### src/rtl/io_request_arbiter_pkg.sv
// Shared IO request/response packet types for the core <-> IO bus path.
package io_request_arbiter_pkg;

    // core_id_t is sized for up to 16 cores; widen here if NUM_CORES grows.
    localparam int CORE_ID_WIDTH    = 4;
    localparam int THREAD_IDX_WIDTH = 2;

    typedef logic [31:0]                 scalar_t;
    typedef logic [THREAD_IDX_WIDTH-1:0] thread_idx_t;
    typedef logic [CORE_ID_WIDTH-1:0]    core_id_t;

    typedef struct packed {
        logic        valid;
        logic        is_store;
        scalar_t     address;
        scalar_t     value;
        thread_idx_t thread_idx;
    } ioreq_packet_t;

    typedef struct packed {
        logic        valid;
        core_id_t    core;
        thread_idx_t thread_idx;
        scalar_t     read_value;
    } iorsp_packet_t;

    localparam scalar_t TIMEOUT_READ_VALUE = 32'hFFFF_FFFF;

endpackage

### src/rtl/io_request_arbiter_if.sv
// Core request/response and IO device bus signals seen by the arbiter.
interface io_request_arbiter_if
    import io_request_arbiter_pkg::*;
#(
    parameter int NUM_CORES = 1
);
    ioreq_packet_t        ior_request [NUM_CORES];
    logic [NUM_CORES-1:0] ia_ready;
    iorsp_packet_t        ia_response;
    logic                 io_read_en;
    logic                 io_write_en;
    scalar_t              io_address;
    scalar_t              io_write_data;
    scalar_t              io_read_data;
    logic                 io_ack;
    logic                 io_timeout;

    modport master (
        input  ior_request, io_read_data, io_ack,
        output ia_ready, ia_response, io_read_en, io_write_en,
               io_address, io_write_data, io_timeout
    );

    modport slave (
        output ior_request, io_read_data, io_ack,
        input  ia_ready, ia_response, io_read_en, io_write_en,
               io_address, io_write_data, io_timeout
    );
endinterface

### src/rtl/arbiter.sv
// Round-robin arbiter: the entry granted last drops to lowest priority.
module arbiter #(
    parameter int NUM_ENTRIES = 2
) (
    input  logic                   clk,
    input  logic                   reset,
    input  logic [NUM_ENTRIES-1:0] request,
    input  logic                   update_lru,
    output logic [NUM_ENTRIES-1:0] grant_oh
);
    logic [NUM_ENTRIES-1:0] last_oh;
    logic [NUM_ENTRIES-1:0] above;
    logic [NUM_ENTRIES-1:0] masked;
    logic [NUM_ENTRIES-1:0] pick;
    logic                   seen;

    // Entries strictly above the last winner get first chance, then wrap.
    always_comb begin
        above = '0;
        seen  = 1'b0;
        for (int i = 0; i < NUM_ENTRIES; i++) begin
            above[i] = seen;
            seen     = seen | last_oh[i];
        end
        masked   = request & above;
        pick     = (|masked) ? masked : request;
        grant_oh = '0;
        for (int i = NUM_ENTRIES - 1; i >= 0; i--) begin
            if (pick[i]) begin
                grant_oh    = '0;
                grant_oh[i] = 1'b1;
            end
        end
    end

    always_ff @(posedge clk or posedge reset) begin
        if (reset) begin
            last_oh <= {1'b1, {(NUM_ENTRIES-1){1'b0}}};
        end else if (update_lru) begin
            last_oh <= grant_oh;
        end
    end
endmodule

### src/rtl/oh_to_idx.sv
// One-hot to binary index encoder.
module oh_to_idx #(
    parameter int NUM_SIGNALS = 4,
    parameter int INDEX_WIDTH = 2
) (
    input  logic [NUM_SIGNALS-1:0] one_hot,
    output logic [INDEX_WIDTH-1:0] index
);
    always_comb begin
        index = '0;
        for (int i = 0; i < NUM_SIGNALS; i++) begin
            if (one_hot[i]) index = index | INDEX_WIDTH'(i);
        end
    end
endmodule

### src/rtl/io_request_arbiter.sv
// Grants core IO requests round-robin, runs each on the IO bus and broadcasts
// the tagged completion. One transaction outstanding at a time.
//   state   | meaning
//   IDLE    | offering ia_ready to the round-robin winner
//   BUS     | strobe held on the device bus, waiting for io_ack or timeout
//   RESPOND | ia_response.valid high for one cycle
module io_request_arbiter
    import io_request_arbiter_pkg::*;
#(
    parameter int NUM_CORES      = 1,
    parameter int TIMEOUT_CYCLES = 256
) (
    input  logic                   clk,
    input  logic                   reset,
    io_request_arbiter_if.master   bus
);
    localparam int              CNT_W    = $clog2(TIMEOUT_CYCLES);
    localparam logic [CNT_W-1:0] CNT_LAST = CNT_W'(TIMEOUT_CYCLES - 1);
    localparam logic [CNT_W-1:0] CNT_WARN = CNT_W'(TIMEOUT_CYCLES - 2);

    typedef enum logic [1:0] {IDLE, BUS, RESPOND} state_t;

    state_t               state;
    logic [NUM_CORES-1:0] req_valid;
    logic [NUM_CORES-1:0] grant_oh;
    core_id_t             grant_idx;
    ioreq_packet_t        grant_req;
    logic                 accept;
    logic [CNT_W-1:0]     wait_cnt;
    core_id_t             lat_core;
    thread_idx_t          lat_thread;
    logic                 lat_store;

    always_comb begin
        for (int i = 0; i < NUM_CORES; i++) req_valid[i] = bus.ior_request[i].valid;
    end

    always_comb begin
        grant_req = '0;
        for (int i = 0; i < NUM_CORES; i++) begin
            if (grant_oh[i]) grant_req = bus.ior_request[i];
        end
    end

    assign bus.ia_ready = (state == IDLE) ? grant_oh : '0;
    assign accept       = (state == IDLE) && grant_req.valid;

    arbiter #(.NUM_ENTRIES(NUM_CORES)) u_arbiter (
        .clk        (clk),
        .reset      (reset),
        .request    (req_valid),
        .update_lru (accept),
        .grant_oh   (grant_oh)
    );

    oh_to_idx #(.NUM_SIGNALS(NUM_CORES), .INDEX_WIDTH(CORE_ID_WIDTH)) u_grant_idx (
        .one_hot (grant_oh),
        .index   (grant_idx)
    );

    always_ff @(posedge clk or posedge reset) begin
        if (reset) begin
            state             <= IDLE;
            wait_cnt          <= '0;
            lat_core          <= '0;
            lat_thread        <= '0;
            lat_store         <= 1'b0;
            bus.io_read_en    <= 1'b0;
            bus.io_write_en   <= 1'b0;
            bus.io_address    <= '0;
            bus.io_write_data <= '0;
            bus.io_timeout    <= 1'b0;
            bus.ia_response   <= '0;
        end else begin
            bus.io_timeout <= 1'b0;
            case (state)
                IDLE: begin
                    if (accept) begin
                        lat_core          <= grant_idx;
                        lat_thread        <= grant_req.thread_idx;
                        lat_store         <= grant_req.is_store;
                        bus.io_address    <= grant_req.address;
                        bus.io_write_data <= grant_req.value;
                        bus.io_read_en    <= !grant_req.is_store;
                        bus.io_write_en   <= grant_req.is_store;
                        wait_cnt          <= '0;
                        state             <= BUS;
                    end
                end
                BUS: begin
                    // An ack in the final wait cycle still completes normally.
                    if (bus.io_ack) begin
                        bus.ia_response.valid      <= 1'b1;
                        bus.ia_response.core       <= lat_core;
                        bus.ia_response.thread_idx <= lat_thread;
                        bus.ia_response.read_value <= lat_store ? '0 : bus.io_read_data;
                        bus.io_read_en             <= 1'b0;
                        bus.io_write_en            <= 1'b0;
                        state                      <= RESPOND;
                    end else if (wait_cnt == CNT_LAST) begin
                        bus.ia_response.valid      <= 1'b1;
                        bus.ia_response.core       <= lat_core;
                        bus.ia_response.thread_idx <= lat_thread;
                        bus.ia_response.read_value <= TIMEOUT_READ_VALUE;
                        bus.io_read_en             <= 1'b0;
                        bus.io_write_en            <= 1'b0;
                        state                      <= RESPOND;
                    end else begin
                        // Pulse lands in the last wait cycle, one ahead of the response.
                        wait_cnt       <= wait_cnt + 1'b1;
                        bus.io_timeout <= (wait_cnt == CNT_WARN);
                    end
                end
                RESPOND: begin
                    bus.ia_response.valid <= 1'b0;
                    state                 <= IDLE;
                end
                default: state <= IDLE;
            endcase
        end
    end
endmodule

### src/flat_wrapper.sv
// flat-port wrapper written by rule: the top's interface ports become plain ports
module io_request_arbiter_flat import io_request_arbiter_pkg::*;
#(
    parameter int NUM_CORES      = 1,
    parameter int TIMEOUT_CYCLES = 256
)
  (clk, reset, bus_ior_request, bus_io_read_data, bus_io_ack, bus_ia_ready, bus_ia_response, bus_io_read_en, bus_io_write_en, bus_io_address, bus_io_write_data, bus_io_timeout);
  io_request_arbiter_if #(.NUM_CORES(NUM_CORES)) bus_i ();
  input  logic clk;
  input  logic reset;
  input wire logic [$bits(bus_i.ior_request)-1:0] bus_ior_request;
  input wire logic [$bits(bus_i.io_read_data)-1:0] bus_io_read_data;
  input wire logic [$bits(bus_i.io_ack)-1:0] bus_io_ack;
  output wire logic [$bits(bus_i.ia_ready)-1:0] bus_ia_ready;
  output wire logic [$bits(bus_i.ia_response)-1:0] bus_ia_response;
  output wire logic [$bits(bus_i.io_read_en)-1:0] bus_io_read_en;
  output wire logic [$bits(bus_i.io_write_en)-1:0] bus_io_write_en;
  output wire logic [$bits(bus_i.io_address)-1:0] bus_io_address;
  output wire logic [$bits(bus_i.io_write_data)-1:0] bus_io_write_data;
  output wire logic [$bits(bus_i.io_timeout)-1:0] bus_io_timeout;
  assign bus_i.ior_request = {>>{bus_ior_request}};
  assign bus_i.io_read_data = bus_io_read_data;
  assign bus_i.io_ack = bus_io_ack;
  assign bus_ia_ready = bus_i.ia_ready;
  assign bus_ia_response = bus_i.ia_response;
  assign bus_io_read_en = bus_i.io_read_en;
  assign bus_io_write_en = bus_i.io_write_en;
  assign bus_io_address = bus_i.io_address;
  assign bus_io_write_data = bus_i.io_write_data;
  assign bus_io_timeout = bus_i.io_timeout;
  io_request_arbiter #(.NUM_CORES(NUM_CORES), .TIMEOUT_CYCLES(TIMEOUT_CYCLES)) u_core (.clk(clk), .reset(reset), .bus(bus_i));
endmodule
### config.mk
export PLATFORM = asap7
export DESIGN_NAME = io_request_arbiter_flat
export DESIGN_NICKNAME = d
export VERILOG_FILES = /design/src/rtl/io_request_arbiter_pkg.sv /design/src/rtl/io_request_arbiter_if.sv /design/src/rtl/arbiter.sv /design/src/rtl/oh_to_idx.sv /design/src/rtl/io_request_arbiter.sv /design/src/flat_wrapper.sv
export SDC_FILE = /design/constraint.sdc
export NUM_CORES = 1
export LEC_CHECK = 0
export ABC_AREA = 0
export BUFFER_PORTS_ARGS = -buffer_cell BUFx2_ASAP7_75t_R
export CAP_MARGIN = 20
export CORE_ASPECT_RATIO = 1.25
export CORE_MARGIN = 1
export CORE_UTILIZATION = 35
export CORNER = TC
export CTS_BUF_LIST = BUFx4_ASAP7_75t_R BUFx8_ASAP7_75t_R
export DETAILED_ROUTE_END_ITERATION = 10
export PLACE_DENSITY = 0.62
export RECOVER_POWER = 50
export SETUP_SLACK_MARGIN = 30.0
export SLEW_MARGIN = 20
export SYNTH_ARGS = -nofsm -noshare
export SYNTH_HDL_FRONTEND = slang
export SYNTH_SLANG_ARGS = --single-unit
export TNS_END_PERCENT = 20
### constraint.sdc
# times in ps, capacitances in fF
create_clock -name clk -period 930 [get_ports clk]
set_input_delay 46.5 -clock clk [delete_from_list [all_inputs] [get_ports clk]]
set_output_delay 46.5 -clock clk [all_outputs]
set_load 5 [all_outputs]
**Word level (Yosys, flattened, before mapping)**

Index checks and enable logic that the tools add are counted.
Widths: inputs -> output; s select.

- Register bits: 119
- Input port bits: 103
- Output and inout bits: 107

- Add/subtract/negate cells: 1
- Eq/ne operators: 8
- Mux-type cells: 24
- Reductions and logical operators: 12

Operators by type and width:

| cell | count |
|---|---|
| $mux 39 | 2 |
| $mux 68 | 1 |
| $mux 32 | 1 |
| $mux 8 | 3 |
| $eq 8x8->1 const B | 2 |
| $pmux 8 s2 | 1 |
| $mux 1 | 9 |
| $add 8x1->8 const B | 1 |
| $reduce_and 2->1 | 4 |
| $mux 2 | 3 |
| $pmux 1 s2 | 3 |
| $reduce_bool 2->1 | 3 |
| $ne 2x2->1 const B | 2 |
| $pmux 2 s2 | 1 |
| $reduce_and 4->1 | 1 |
| $ne 3x2->1 const B | 1 |
| $reduce_and 3->1 | 1 |
| $eq 2x1->1 const B | 1 |
| $eq 2x2->1 const B | 1 |
| $logic_not 2->1 | 1 |
| $ne 2x1->1 const B | 1 |
| $logic_and 1x1->1 | 1 |
| $logic_not 1->1 | 1 |

**Logic depth before layout (Yosys ltp)**

- Depth in word-level cells: 5
- Gate-level depth with buffers: 8
- Gate-level depth less buffers: 6

**Hierarchy**

A second synthesis with hierarchy kept.

- Cells, all modules: 551
- Area, all modules: 81.692 um2

Modules (own cells, without submodules):

| module | times used | cells each | area each (um2) | seq. area each (um2) |
|---|---|---|---|---|
| io_request_arbiter | 1 | 545 | 81.284 | 46.627 |
| oh_to_idx | 1 | 5 | 0.335 | 0.000 |
| arbiter | 1 | 1 | 0.073 | 0.000 |

**Worst setup path before layout**

No wires, ideal clock.

- Kind: reg2reg
- Start point: register u_core.wait_cnt[5]
- End point: register, netlist name u_core.bus.ia_response[0]
- Setup time: 28.5 ps
- Arrival time: 246.7 ps
- Setup slack: 654.8 ps
- Stages on the path, launching flop included: 7
- Cell sequence: DFFASRHQNx1 > OR4x2 > OA21x2 > OR2x2 > BUFx12f > BUFx12f > AOI22x1

- Word-level cells in the longest chain between the ends: 3

RTL lines:

| what | line | text |
|---|---|---|
| from (decl) | io_request_arbiter.sv:29 | `logic [CNT_W-1:0] wait_cnt;` |
| from (signal assigned) | io_request_arbiter.sv:110 | `wait_cnt <= wait_cnt + 1'b1;` |
| $eq 8x8->1 | io_request_arbiter.sv:100 | `end else if (wait_cnt == CNT_LAST) begin` |
| $reduce_bool 2->1 (no line) | - |  |
| $reduce_and 2->1 (no line) | - |  |

Every way passes these cells.
A chain may end at the register's enable or synchronous reset.

**Worst setup path after layout**

- Start point: register u_core.state[1]
- End point: output port bus_ia_ready

- Word-level cells in the longest chain between the ends: 2

RTL lines:

| what | line | text |
|---|---|---|
| from (decl) | io_request_arbiter.sv:23 | `state_t state;` |
| from (signal assigned) | io_request_arbiter.sv:63 | `state <= IDLE;` |
| from (signal assigned) | io_request_arbiter.sv:87 | `state <= BUS;` |
| from (signal assigned) | io_request_arbiter.sv:99 | `state <= RESPOND;` |
| $logic_not 2->1 | io_request_arbiter.sv:45 | `assign bus.ia_ready = (state == IDLE) ? grant_oh : '0;` |
| $mux 1 | io_request_arbiter.sv:45 |  |
| to (decl) | flat_wrapper.sv:14 | `output wire logic [$bits(bus_i.ia_ready)-1:0] bus_ia_ready;` |

Every way passes these cells.

==> metrics <==
status finished with violations; failing checks max-capacitance violations, max-slew violations; H-tree levels 4; Switching Share 0.414; Inserted Clock Buffers 17; min-delay worst type input pin to flip-flop; YS warnings 1; pre-CTS WS 491 ps; routability cong. 0.545; final wirelength 1720 um; Clock transition at path regs 15 ps; worst-path fanout max 73; DRC 0; most frequent cells in the layout BUFx2 (279), INVx1 (115), DFFASRHQNx1 (115), TIEHIx1 (115), AO21x1 (69); Critical Path AT 505 ps; core area 218 um2; largest cells by area after synthesis DFFASRHQNx1 (56%), AO21x1 (7.8%), AND2x2 (7.2%); Final WS setup 379 ps; Final HPWL DP 1220 um; Fill cells 1147; Critical path destination bus_ia_ready; #FFs+latches synth 115; Syn-to-layout area delta 40.6%; gate count after technology mapping 520; clock skew 5.61 ps; Via-to-Cell Ratio 5.54; CP max stage delay 86 ps; Seq/Total Area, Yosys 0.564; Yosys cell types 33; NetSw 307 uW; Avg Inst Size Synth 0.149 um2; Die Wd 15.3 um; Final Hold Fails 0; first-pass GRT wire length 2670 um; Design Area, Final 109 um2; combinational power share 0.464; setup TNS 0 ps; wl on M2 628 um; # resized after CTS 0; Initial DRC Count 124; drt first pass iters 4; register cell area after layout 43.6 um2; post-CTS setup buffers 0; Synth top area share 0.564; vias in the first global route 5586; Max-Cap Viols 1; Tcrit/Tclk final 0.593; Flop pwr share 0.353; worst path cell trace INVx1 -> OR3x2 -> BUFx12f -> INVx2 -> BUFx3 -> BUFx2; pwr dens 6830 nW/um2; Final ANT Viol Nets 0; DIE HEIGHT 18.6 um; Overflow after GRT 0; # diodes 0; Synth Cell Area 77.2 um2; DIE AREA 284 um2; drt wl/cell 1.65 um; Final setup viols 0; Max rail drop VDD 1.79 mV; dpl cell area 98.5 um2; CTS tree done; headroom to the max-slew limit -0.414; endpoint type of the worst setup path output pin; unrepaired setup endpoints after global routing false; IO buf count 205; Final Net Count 1012; post-layout minimum cycle time 551 ps; largest net degree at the start of global routing 74; DR WL M3 809 um; CTS sink count 115; Reg2Reg Launch Point u_core.state[1]; multi-input combinational cell area 25.0 um2; reg2reg setup slack 476 ps; Root Buffer BUFx4; Rows 61; Pint 435 uW; most common cell after layout, fill and taps aside BUFx2; num ports 210; CP startpoint u_core.state[1]; kind of critical path flip-flop to output pin; clock power share 0.182; WHS 5.27 ps; Tot GR Track Use 0.0738; routed wl M4 159 um; CTS Hold Bufs 42; Clk Latency, worst-skew pair 78 ps; fmax 1810 MHz; CTS max path bufs 2; cell taking the most area after synthesis DFFASRHQNx1; fraction of layout cells with a size suffix above 1 0.438; FF-to-FF End u_core.bus.io_write_data[11]; Leakage 0.0733 uW; Initial Utilization 0.354; worst-margin pin slew 453 ps; R2R depth 7; slowest stage cell, crit path BUFx3; Slew Viols, Final 54; crit path launch type flip-flop; WP data required 884 ps; via count 5786
[sequential cells by signal (all words and copies together) (netlist names)]
register	cells
u_core.bus.ia_response	35
u_core.bus.io_read_en	1
u_core.bus.io_address	32
u_core.state	2
u_core.bus.io_write_data	32
u_core.bus.io_write_en	1
u_core.bus.io_timeout	1
u_core.lat_thread	2
u_core.wait_cnt	8
u_core.lat_store	1
[per-layer routing]
layer	track usage	share of wire
M4	0.0334	0.093
M5	0.0392	0.070
M6	0	0
M3	0.143	0.47
M7	0	0
M2	0.151	0.37
[kinds of logic (layout without fill, tap and decap cells)]
kind of cell / count (synthesis) / in the layout / synth area share
compound gates: 120 / 120 / 0.169
buf+inv: 151 / 436 / 0.111
other cells: 2 / 119 / 0.00113
simple gates: 132 / 132 / 0.154
flops: 115 / 115 / 0.564
[cell type report]
class / instances / share of cell area
Clock buffer: 22 / 0.0334
Clock inverter: 10 / 0.00631
Inverter: 118 / 0.0480
Multi-Input combinational cell: 252 / 0.230
Sequential cell: 115 / 0.402
Tap cell: 122 / 0.0328
Tie cell: 119 / 0.0480
Timing Repair Buffer: 286 / 0.200
[stage by stage]
stage           util  total power (uW)  instances
2_1_floorplan      -               518        637
3_3_place_gp   0.449               602        935
3_5_place_dp   0.452               606        937
4_1_cts        0.486               745       1011
5_1_grt        0.498               770       1044
6_report       0.498               741       1044
[worst min-delay path by stage]
stage / from / endpoint / slack (ps) / cells past startpoint
floorplan: bus_ior_request[66] / u_core.bus.io_read_en / 42 / 1
global placement: u_core.bus.ia_response[13] / u_core.bus.ia_response[13] / 56 / 1
detailed placement: u_core.bus.ia_response[20] / u_core.bus.ia_response[20] / 57 / 1
CTS: bus_ior_request[62] / u_core.bus.io_address[28] / 0.4 / 3
global route: bus_ior_request[11] / u_core.bus.io_write_data[9] / 0.1 / 3
finish: bus_ior_request[63] / u_core.bus.io_address[29] / 5 / 3
[power groups by stage]
| stage | Combinational, uW | Clock (uW) | Sequential, uW |
|---|---|---|---|
| after CTS | 344 | 138 | 262 |
| after global placement | 337 | 0 | 265 |
| after detailed placement | 340 | 0 | 266 |
| after global routing | 360 | 143 | 266 |
| final | 344 | 135 | 262 |
| after floorplan | 258 | 0 | 260 |
[Yosys cell counts]
cell and n:
DFFASRHQNx1 115, INVx1 114, AO21x1 69, AND2x2 64, NAND2x1 33, AOI22x1 32
BUFx2 25, NOR2x1 8, AOI21x1 7, OR2x2 7, OA21x2 5, OR3x1 5
BUFx12f 4, INVx2 4, AND3x1 3, OR5x1 3, AND5x1 2, BUFx3 2
BUFx6f 2, OA211x2 2, OR4x2 2, AND4x1 1, AO22x1 1, AO31x2 1
AOI211x1 1, NAND2x2 1, NOR3x1 1, OAI21x1 1, OAI22x1 1, OR3x2 1
OR4x1 1, TIEHIx1 1, TIELOx1 1
[worst max-delay path, delay by kind of cell, from the launching register on]
kind | cells | cell delay, ps
buffers and inverters | 5 | 243
and+or+nand+nor | 1 | 70
DFF | 1 | 77
(Power assumes the default switching activity.)
